<file path="config.mk">
export PLATFORM = ihp-sg13g2
export DESIGN_NAME = serial_subtractor
export DESIGN_NICKNAME = d
export VERILOG_FILES = /design/src/rtl/serial_subtractor.sv
export SDC_FILE = /design/constraint.sdc
export NUM_CORES = 1
export LEC_CHECK = 0
export ABC_AREA = 1
export BUFFER_PORTS_ARGS = -buffer_cell sg13g2_buf_2
export CAP_MARGIN = 0
export CORE_MARGIN = 22
export CORE_UTILIZATION = 30
export CTS_BUF_LIST = sg13g2_buf_8 sg13g2_buf_16
export DETAILED_ROUTE_END_ITERATION = 12
export SYNTH_ARGS = -nofsm -noshare
export SYNTH_HDL_FRONTEND = slang
export SYNTH_SLANG_ARGS = --single-unit
export TNS_END_PERCENT = 1
</file>
<file path="constraint.sdc">
create_clock -name clk -period 1.4 [get_ports clk]
set_input_delay 0.21 -clock clk [delete_from_list [all_inputs] [get_ports clk]]
set_output_delay 0.21 -clock clk [all_outputs]
set_load 0.03 [all_outputs]
</file>
<file path="src/rtl/serial_subtractor.sv">
// serial_subtractor: bit-serial unsigned subtractor, diff = a - b (mod 2^WIDTH).
// One bit per clock, LSB first, through two borrow-chained half-subtractor cells.
// diff/borrow are only updated when the last bit is processed, so they never
// expose partial results.
//
//   state | meaning
//   ------+----------------------------------------------------
//   IDLE  | waiting for start
//   SHIFT | one operand bit processed per clock (WIDTH clocks)
//   DONE  | one-cycle done pulse; start here begins a new op

module serial_subtractor #(
    parameter int WIDTH = 8
) (
    input  logic             clk,
    input  logic             rst,
    input  logic             start,
    input  logic [WIDTH-1:0] a,
    input  logic [WIDTH-1:0] b,
    output logic             busy,
    output logic             done,
    output logic [WIDTH-1:0] diff,
    output logic             borrow
);

    localparam int CNT_W = (WIDTH > 1) ? $clog2(WIDTH) : 1;
    localparam logic [CNT_W-1:0] CNT_LAST = CNT_W'(WIDTH - 1);

    typedef enum logic [1:0] {
        IDLE  = 2'd0,
        SHIFT = 2'd1,
        DONE  = 2'd2
    } state_t;

    state_t state, state_nxt;

    logic [WIDTH-1:0] a_sr;
    logic [WIDTH-1:0] b_sr;
    logic [WIDTH-1:0] res_sr;
    logic             bor_ff;
    logic [CNT_W-1:0] cnt;

    logic a0, b0, d1, br1, d, br2, bout;
    logic accept, last;
    logic [WIDTH-1:0] res_next;

    // Two half-subtractor cells chained through the borrow flop.
    always_comb begin
        a0       = a_sr[0];
        b0       = b_sr[0];
        d1       = a0 ^ b0;
        br1      = ~a0 & b0;
        d        = d1 ^ bor_ff;
        br2      = ~d1 & bor_ff;
        bout     = br1 | br2;
        res_next = {d, res_sr[WIDTH-1:1]};
        accept   = start && ((state == IDLE) || (state == DONE));
        last     = (state == SHIFT) && (cnt == CNT_LAST);
    end

    // State register.
    always_ff @(posedge clk or posedge rst) begin
        if (rst) state <= IDLE;
        else     state <= state_nxt;
    end

    // Next-state logic; start is only honoured in IDLE or DONE.
    always_comb begin
        state_nxt = state;
        case (state)
            IDLE:    if (accept) state_nxt = SHIFT;
            SHIFT:   if (last)   state_nxt = DONE;
            DONE:    state_nxt = accept ? SHIFT : IDLE;
            default: state_nxt = IDLE;
        endcase
    end

    assign busy = (state == SHIFT);
    assign done = (state == DONE);

    // Operand/result shifting, borrow chain, bit counter and result capture.
    always_ff @(posedge clk or posedge rst) begin
        if (rst) begin
            a_sr   <= '0;
            b_sr   <= '0;
            res_sr <= '0;
            bor_ff <= 1'b0;
            cnt    <= '0;
            diff   <= '0;
            borrow <= 1'b0;
        end else if (accept) begin
            a_sr   <= a;
            b_sr   <= b;
            bor_ff <= 1'b0;
            cnt    <= '0;
        end else if (state == SHIFT) begin
            a_sr   <= a_sr >> 1;
            b_sr   <= b_sr >> 1;
            res_sr <= res_next;
            bor_ff <= bout;
            cnt    <= cnt + CNT_W'(1);
            if (last) begin
                diff   <= res_next;
                borrow <= bout;
            end
        end
    end

endmodule

</file>
==> results of run 1 <==
-- worst min-delay path: stages --
cell and delay, ns:
buf_2 0.06, nand2_1 0.04, o21ai_1 0.05
-- through the flow --
stage               power [mW]  area (sq um)  cells
global placement          3.49          3390    226
CTS                       4.29          3610    237
floorplan                 3.16          3030    184
detailed placement        3.52          3390    226
global route              4.51          3610    237
finish                    4.25          3610    237
-- cell type report --
class	instances	area, sq um	area share
multi-input combinational	108	922	0.255
clock buffer	9	212	0.0588
sequential	38	1860	0.516
inverter	31	172	0.0477
timing repair buffer	49	432	0.120
clock inverter	2	10.9	0.00302
-- power groups by stage --
stage | Combinational, mW | Sequential (mW) | Clock (mW)
floorplan | 0.725 | 2.44 | 0
global placement | 1.14 | 2.35 | 0
detailed placement | 1.16 | 2.36 | 0
CTS | 1.17 | 2.35 | 0.766
global route | 1.32 | 2.38 | 0.806
finish | 1.15 | 2.34 | 0.753
-- layer usage --
metal / GRT usage / wire length [um] / vias to the layer above
Metal5: 0 / 0 / -
Metal2: 0.0891 / 2810 / 571
Metal4: 0 / 46 / 0
Metal1: - / - / 717
Metal3: 0.0609 / 2400 / 6
-- state kept, by name (all words and copies together) (netlist names) --
name	count
diff	8
res_sr	7
cnt	3
a_sr	8
bor_ff	1
borrow	1
state	2
b_sr	8
-- final timing paths --
| path | start | endpoint | cells after the start |
|---|---|---|---|
| hold / removal | b[7] | b_sr[7]$_DFFE_PP0P_ | 3 |
| max in group asynchronous | rst | res_sr[3]$_DFFE_PP0P_ | 4 |
| hold reg to reg | diff[6]$_DFFE_PP0P_ | diff[6]$_DFFE_PP0P_ | 2 |
| setup / recovery | state[0]$_DFFE_PP0P_ | busy | 4 |
| setup reg to reg | state[0]$_DFFE_PP0P_ | b_sr[2]$_DFFE_PP0P_ | 6 |
| min in group asynchronous | rst | a_sr[2]$_DFFE_PP0P_ | 2 |
-- kinds of logic after synthesis --
| logic type | synth area share |
|---|---|
| buffers and inverters | 0.0820 |
| DFF | 0.614 |
| AOI/OAI and AO/OA | 0.112 |
| and+or+nand+nor | 0.192 |
-- placed cells by master (no fill, tap or decap) --
| cell type | synthesis | final |
|---|---|---|
| nand2b_1 | 8 | 8 |
| nand2_2 | 4 | 4 |
| a22oi_1 | 7 | 7 |
| inv_1 | 29 | 31 |
| buf_8 | 1 | 10 |
| inv_2 | 2 | 2 |
| nand3_1 | 10 | 10 |
| nor3_1 | 4 | 4 |
| o21ai_1 | 20 | 20 |
| buf_1 | 1 | 15 |
| nor2b_1 | 1 | 1 |
| a21oi_1 | 9 | 9 |
| nand2_1 | 32 | 32 |
| nor2_2 | 1 | 1 |
| buf_2 | 5 | 33 |
| nor2_1 | 12 | 12 |
| dfrbpq_1 | 38 | 38 |
==> metrics, run 1 <==
Post-Place Worst Slack 0.332 ns; PwrDens 1180 nW/um^2; CP max stage cell dfrbpq_1; Avg Inst Size Synth 16.5 sq um; Final Core Density 0.366; core area 9860 sq um; GPL Wtd Cong 0.491; CTS Buffer Depth 2; Worst-Margin Slew 0.223 ns; row count 26; worst setup path category reg -> out; Peak VDD IR 6.53 mV; status complete, no violations; CTS Buf Count 9; Yosys reg bits 38; dominant cells by area after synthesis dfrbpq_1 (61%), nand2_1 (7.7%), o21ai_1 (6.0%); First-pass DRT Iterations 4; R2R setup slack 0.37 ns; largest net degree at the start of global routing 9; GRT overflow 0; top-level I/O count 30; drt via density 5.46; WP data required 1.19 ns; initial antenna violation count 0; crit end category primary output; synthesized instance count 184; area of the mapped netlist 3030 sq um; antenna viol nets, final 0; worst-path cell chain nand2_2 -> inv_1 -> buf_1 -> buf_2; Antenna Cells 0; Final period util 0.800; max-fanout violation count 0; Yosys cell types 17; fraction of layout cells with a size suffix above 1 0.211; most frequent cells after synthesis dfrbpq_1 (38), nand2_1 (32), inv_1 (29), o21ai_1 (20), nor2_1 (12); # nets final 256; initial DRC count 53; top cell type's share of synthesized area 0.614; top-count cell post-synth dfrbpq_1; sequential share of the synthesized area 0.614; Sequential Power Share 0.552; max_cap viols 0; switching pwr 1.16 mW; CTS sink cnt 38; width of the die 145 um; Hold Crit Class in -> reg; Tapcell Cnt 0; CP Max Fanout 7; clock share of power 0.177; Yosys top cell by area dfrbpq_1; Worst Path Arrival 0.91 ns; Pins Over Slew Limit 0; Critical Path Start Type flip-flop; die height 145 um; Hold Violations, Final 0; Layout Skew 0.00137 ns; setup ws final 0.280 ns; Starting Density 0.308; Port Buffers 29; Synth-to-Final Area Change 19.1%; CP peak stage delay 0.20 ns; Yosys warnings 1; drt wl/cell 22.2 um; CTS tree done; first-pass GRT wire length 8600 um; fillers 642; gr usage total 0.0367; RSZ-0062 raised after global routing no; Setup TNS 0 ns; Logic pwr share 0.271; CTS HTree Levels 3; Fmax achieved 893 MHz; Leak 408 nW; top_reg_cell synth dfrbpq_1; PostCTS Resize Cnt 0; Worst-path clk slew 0.03 ns; worst skew pair latency 0.17 ns; Slew HR 0.911; Sw Ratio 0.273; Die ar. 20900 sq um; vias in the first global route 1395; vias 1294; Final Setup Violations 0; worst hold slack 0.230 ns; Syn Nets 203; Tmin final 1.12 ns; Hold-fix buffers, CTS 0; HPWL after DPL 4130 um; final wirelength 5260 um; CP bufs+invs 3; root buf cell buf_8; CP top delay family buffers and inverters; post-CTS setup buffers 0; Remaining DRCs 0; Pint 3.09 mW
(Power assumes the default switching activity.)
==> run 2: changes to the inputs <==
Settings changed: ABC_AREA 1 to 0.
Clock period 1.4 ns to 1 ns, I/O delays scaled along.
==> run 2 against run 1 <==
Net effect:
- critical path depth up 1
- combinational power increased by 43%
- clock skew increased by 0.00065 ns
- core utilization down 0.26 points
- die area shrank 1.3%
- non-clock buffer count shrank 5
- sequential cell count unchanged
- hold slack got worse by 0.084 ns
- sequential power rose by 41%
- global-route usage is 0.20 points lower
- clock power grew 39%
- final area fell by 1.7%
==> metrics, run 2 <==
hold depth 3; First-pass DRT Iterations 4; Synth-to-Final Area Change 19.4%; Remaining DRCs 0; gr usage total 0.0347; drt wl/cell 26.7 um; CTS sink cnt 38; vias in the first global route 1143; CTS HTree Levels 3; xor/xnor share of the synthesized area 0.0146; most frequent cells after synthesis dfrbpq_1 (38), mux2_1 (33), inv_1 (9), o21ai_1 (9), a22oi_1 (6); WP data required 1.06 ns; top-count cell post-synth dfrbpq_1; worst skew pair latency 0.17 ns; antenna viol nets, final 0; setup ws final 0.0564 ns; R2R depth 5; largest net degree at the start of global routing 9; post-CTS setup buffers 0; die height 144 um; Leak 410 nW; first-pass GRT wire length 7290 um; Final Setup Violations 0; max-fanout violation count 0; Layout Skew 0.00202 ns; Pins Over Slew Limit 0; Worst-Margin Slew 0.222 ns; largest family of logic cells by synthesized area multiplexers; sequential share of the synthesized area 0.626; drt via density 5.82; Final Core Density 0.364; fraction of layout cells with a size suffix above 1 0.269; Yosys warnings 1; Avg Inst Size Synth 23.8 sq um; Tmin final 0.944 ns; Yosys reg bits 38; GRT overflow 0; CTS tree done; CP Max Fanout 8; RSZ-0062 raised after global routing no; root buf cell buf_8; most common cell after layout, fill and taps aside dfrbpq_1; Worst Path Arrival 1.00 ns; vias 1019; CTS Buffer Depth 2; Largest regs a_sr: 8 flops, b_sr: 8 flops, diff: 8 flops; Antenna Cells 0; Post-Place Worst Slack 0.0615 ns; Fmax achieved 1060 MHz; Peak VDD IR 8.27 mV; PwrDens 1690 nW/um^2; Yosys cell types 24; Tot Pwr 5.99 mW; row count 26; Hold Violations, Final 0; CTS Buf Count 9; Final period util 0.944; Yosys top cell by area dfrbpq_1; synthesized instance count 125; initial antenna violation count 0; Critical Path Start Type flip-flop; mux cell area share after synthesis 0.201; Setup TNS 0 ns; Simple-Gate Fraction of Synth Area 0.0567; core area 9770 sq um; width of the die 144 um; top cell type's share of synthesized area 0.626; initial DRC count 20; # nets final 194; post-synthesis compound-gate area fraction 0.0597; worst setup path category reg -> reg; Starting Density 0.305; status complete, no violations; most frequent cells in the layout dfrbpq_1 (37), mux2_1 (33), buf_2 (30), buf_8 (11), buf_1 (11); max_cap viols 0; fillers 611; Die ar. 20600 sq um; Tapcell Cnt 0; top-level I/O count 30; dominant cells by area after synthesis dfrbpq_1 (63%), mux2_1 (20%), o21ai_1 (2.7%); HPWL after DPL 3600 um; Syn Nets 144; Hold Crit Class in -> reg; Slew HR 0.912; GPL Wtd Cong 0.482; final wirelength 4680 um; Port Buffers 29; area of the mapped netlist 2970 sq um; Worst-path clk slew 0.03 ns; crit end category flip-flop; top_reg_cell synth dfrbpq_1
run 2: cell count changes after synthesis, moves of 2 or more:
cell      change
mux2_1       +33
a21oi_1       -7
nor2_1        -9
buf_2         -3
xnor2_1       +2
o21ai_1      -11
inv_1        -20
nand2b_1      -7
and3_1        +2
inv_2         -2
nand3_1       -8
nand2_2       -3
nor3_1        -4
nand2_1      -28
run 2: worst paths after layout:
check	startpoint	end	slack, ns
max reg2reg	state[1]$_DFFE_PP0P_	bor_ff$_DFFE_PP0P_	0.06
min	b[7]	b_sr[7]$_DFFE_PP0P_	0.15
min reg2reg	a_sr[1]$_DFFE_PP0P_	a_sr[1]$_DFFE_PP0P_	0.30
max	state[1]$_DFFE_PP0P_	bor_ff$_DFFE_PP0P_	0.06
max in group asynchronous	rst	cnt[1]$_DFFE_PP0P_	0.48
min in group asynchronous	rst	state[0]$_DFFE_PP0P_	0.23
run 2: metrics by stage:
stage | hold WS, ns | cells | instance area [sq um]
floorplan | 0.246 | 125 | 2980
global placement | 0.290 | 164 | 3300
detailed placement | 0.291 | 164 | 3300
CTS | 0.145 | 175 | 3540
global route | 0.148 | 175 | 3550
finish | 0.145 | 175 | 3550
run 2: metal layers:
layer | track usage | vias up | wire length [um]
Metal4 | 0 | 0 | 5
Metal1 | - | 568 | -
Metal2 | 0.0859 | 449 | 2430
Metal5 | 0 | - | 0
Metal3 | 0.0564 | 2 | 2240
run 2: worst max-delay path, cell delays in order (launching register included):
cell      delay, ns
dfrbpq_1       0.19
nand2b_2       0.11
buf_2          0.15
buf_1          0.16
and3_1         0.15
a21o_1         0.07
run 2: power by group:
part / switching [mW] / internal [mW]
Combinational: 0.732 / 0.910
Clock: 0.389 / 0.665
Sequential: 0.255 / 3.04
Total: 1.38 / 4.62
run 2: cell type report:
type	instances	area (sq um)	area share
Inverter	10	61.7	0.0174
Clock buffer	9	212	0.0598
Clock inverter	2	10.9	0.00307
Sequential cell	38	1860	0.525
Timing Repair Buffer	44	414	0.117
Multi-Input combinational cell	72	989	0.278
run 2: timing repair:
item | CTS | global route
resized for setup | 3 | 2
cloned | 0 | 0
hold buffers | 0 | 0
endpoints found under the setup margin | 1 | 1
run 2: cell families (layout without fill, tap and decap cells):
kind of cell,count (synthesis),in the layout
multiplexers,33,33
buffers and inverters,15,65
XOR/XNOR,3,3
AND/OR/NAND/NOR,18,18
AO/OA/AOI/OAI,18,18
flip-flops,38,38
==> run 3: changes to the inputs <==
Settings changed: PLACE_DENSITY set to 0.52.
==> run 3 against run 2 <==
Net effect:
- via count rose by 1.9%
- first-iteration DRC count rose by 80%
- sequential power barely moved
- core utilization fell by 0.13 points
- hold slack improved by 0.00061 ns
- global-route usage rose by 0.096 points
==> metrics, run 3 (synthesized netlist as in run 2, its figures left out) <==
status complete, no violations; Slew HR 0.910; Hold Crit Class in -> reg; Layout Skew 0.00216 ns; Critical Path Start Type flip-flop; GRT overflow 0; width of the die 144 um; Logic pwr share 0.271; WP data required 0.85 ns; CTS Buf Count 9; routed wl Metal4 11 um; GPL Wtd Cong 0.499; CP max stage cell dfrbpq_1; Hold-fix buffers, CTS 0; R2R depth 4; CTS sink cnt 38; drt via density 5.93; Worst-Margin Slew 0.226 ns; row count 26; final non-filler cell area 3540 sq um; CP top delay family buffers and inverters; Port Buffers 29; Hold Violations, Final 0; Antenna Cells 0; Pint 4.59 mW; vias in the first global route 1153; Worst Path Arrival 0.79 ns; antenna viol nets, final 0; root buf cell buf_8; # nets final 194; hold depth 3; Setup TNS 0 ns; first-pass GRT wire length 7540 um; Fmax achieved 1060 MHz; Tapcell Cnt 0; gr usage total 0.0356; Max Used Layer Metal4; die height 144 um; CP peak stage delay 0.22 ns; Largest regs a_sr: 8 flops, b_sr: 8 flops, diff: 8 flops; core area 9770 sq um; Synth-to-Final Area Change 19.0%; Sw Ratio 0.233; Remaining DRCs 0; Levels on crit path 4; Final Setup Violations 0; Metal3 Wirelength 2290 um; largest net degree at the start of global routing 9; CP bufs+invs 3; Peak VDD IR 8.53 mV; Reg2Reg Launch Point cnt[0]$_DFFE_PP0P_; Starting Density 0.305; register area 1860 sq um; worst skew pair latency 0.17 ns; switching pwr 1.40 mW; Leak 412 nW; crit end category primary output; fillers 612; top-level I/O count 30; CTS HTree Levels 3; Tmin final 0.940 ns; max-fanout violation count 0; drt wl/cell 27.9 um; CTS tree done; RSZ-0062 raised after global routing no; max_cap viols 0; Cell Area, Placed 3290 sq um; worst-path cell chain nand2b_2 -> inv_4 -> buf_4 -> buf_4; vias 1038; Die ar. 20600 sq um; initial DRC count 36; Final period util 0.940; CP most frequent cell buf_4; final wirelength 4870 um; Pins Over Slew Limit 0; worst setup path category reg -> out; CP Max Fanout 8; fraction of layout cells with a size suffix above 1 0.257; First-pass DRT Iterations 3; most common cell after layout, fill and taps aside dfrbpq_1; Sequential Power Share 0.551; worst hold path startpoint b[7]; most frequent cells in the layout dfrbpq_1 (38), mux2_1 (33), buf_2 (29), buf_1 (12); CTS Buffer Depth 2; Worst-path clk slew 0.03 ns; Worst setup startpoint state[0]$_DFFE_PP0P_; HPWL after DPL 3630 um; PwrDens 1690 nW/um^2; initial antenna violation count 0; clock share of power 0.178; area of the multi-input gates 989 sq um; Metal2 Wirelength 2570 um
## run 3: cell count changes in the layout (fill, tap and decap cells not counted)
cell / delta
buf_1: +1
buf_8: -1
buf_4: +1
buf_2: -1
dfrbpq_2: -1
dfrbpq_1: +1
## run 3: per-stage QoR
step | power, mW | hold slack (ns) | instances | setup WS, ns | utilization
2_1_floorplan | 4.50 | 0.246 | 125 | 0.148 | -
3_3_place_gp | 4.91 | 0.289 | 163 | 0.0776 | 0.337
3_5_place_dp | 4.94 | 0.293 | 163 | 0.0724 | 0.337
4_1_cts | 6.06 | 0.143 | 174 | 0.0310 | 0.362
5_1_grt | 6.28 | 0.148 | 175 | 0.00225 | 0.362
6_report | 5.99 | 0.146 | 175 | 0.0601 | 0.362
## run 3: worst min-delay path, cell delays in order
cell and delay [ns]:
buf_2 0.06, nand2_1 0.03, o21ai_1 0.04
## run 3: final timing paths
path                                        to  slack, ns
hold / removal             b_sr[7]$_DFFE_PP0P_       0.15
setup reg to reg           diff[4]$_DFFE_PP0P_       0.07
max in group asynchronous   cnt[0]$_DFFE_PP0P_       0.45
min in group asynchronous   cnt[2]$_DFFE_PP0P_       0.25
setup / recovery                          busy       0.06
hold reg to reg            a_sr[7]$_DFFE_PP0P_       0.30
## run 3: what timing repair did
item,CTS,global route
setup buffers,0,1
setup endpoints to repair,1,1
pin swaps,0,0
resized for setup,3,0
## run 3: final cells by class
class,count,share of cell area
clock buffers,9,0.0600
clock inverters,2,0.00308
inverters,10,0.0174
multi-input cells,72,0.279
flip-flops and latches,38,0.526
repair buffers,44,0.114
## run 3: metal layers
metal / vias up / GRT usage
Metal3: 5 / 0.0595
Metal5: - / 0
Metal1: 566 / -
Metal2: 467 / 0.0861
Metal4: 0 / 0
## run 3: power by group through the flow
| stage | combinational (mW) | clock (mW) | sequential, mW |
|---|---|---|---|
| after detailed placement | 1.61 | 0 | 3.33 |
| after CTS | 1.65 | 1.10 | 3.31 |
| after floorplan | 1.10 | 0 | 3.40 |
| final | 1.62 | 1.07 | 3.30 |
| after global routing | 1.78 | 1.14 | 3.36 |
| after global placement | 1.59 | 0 | 3.32 |
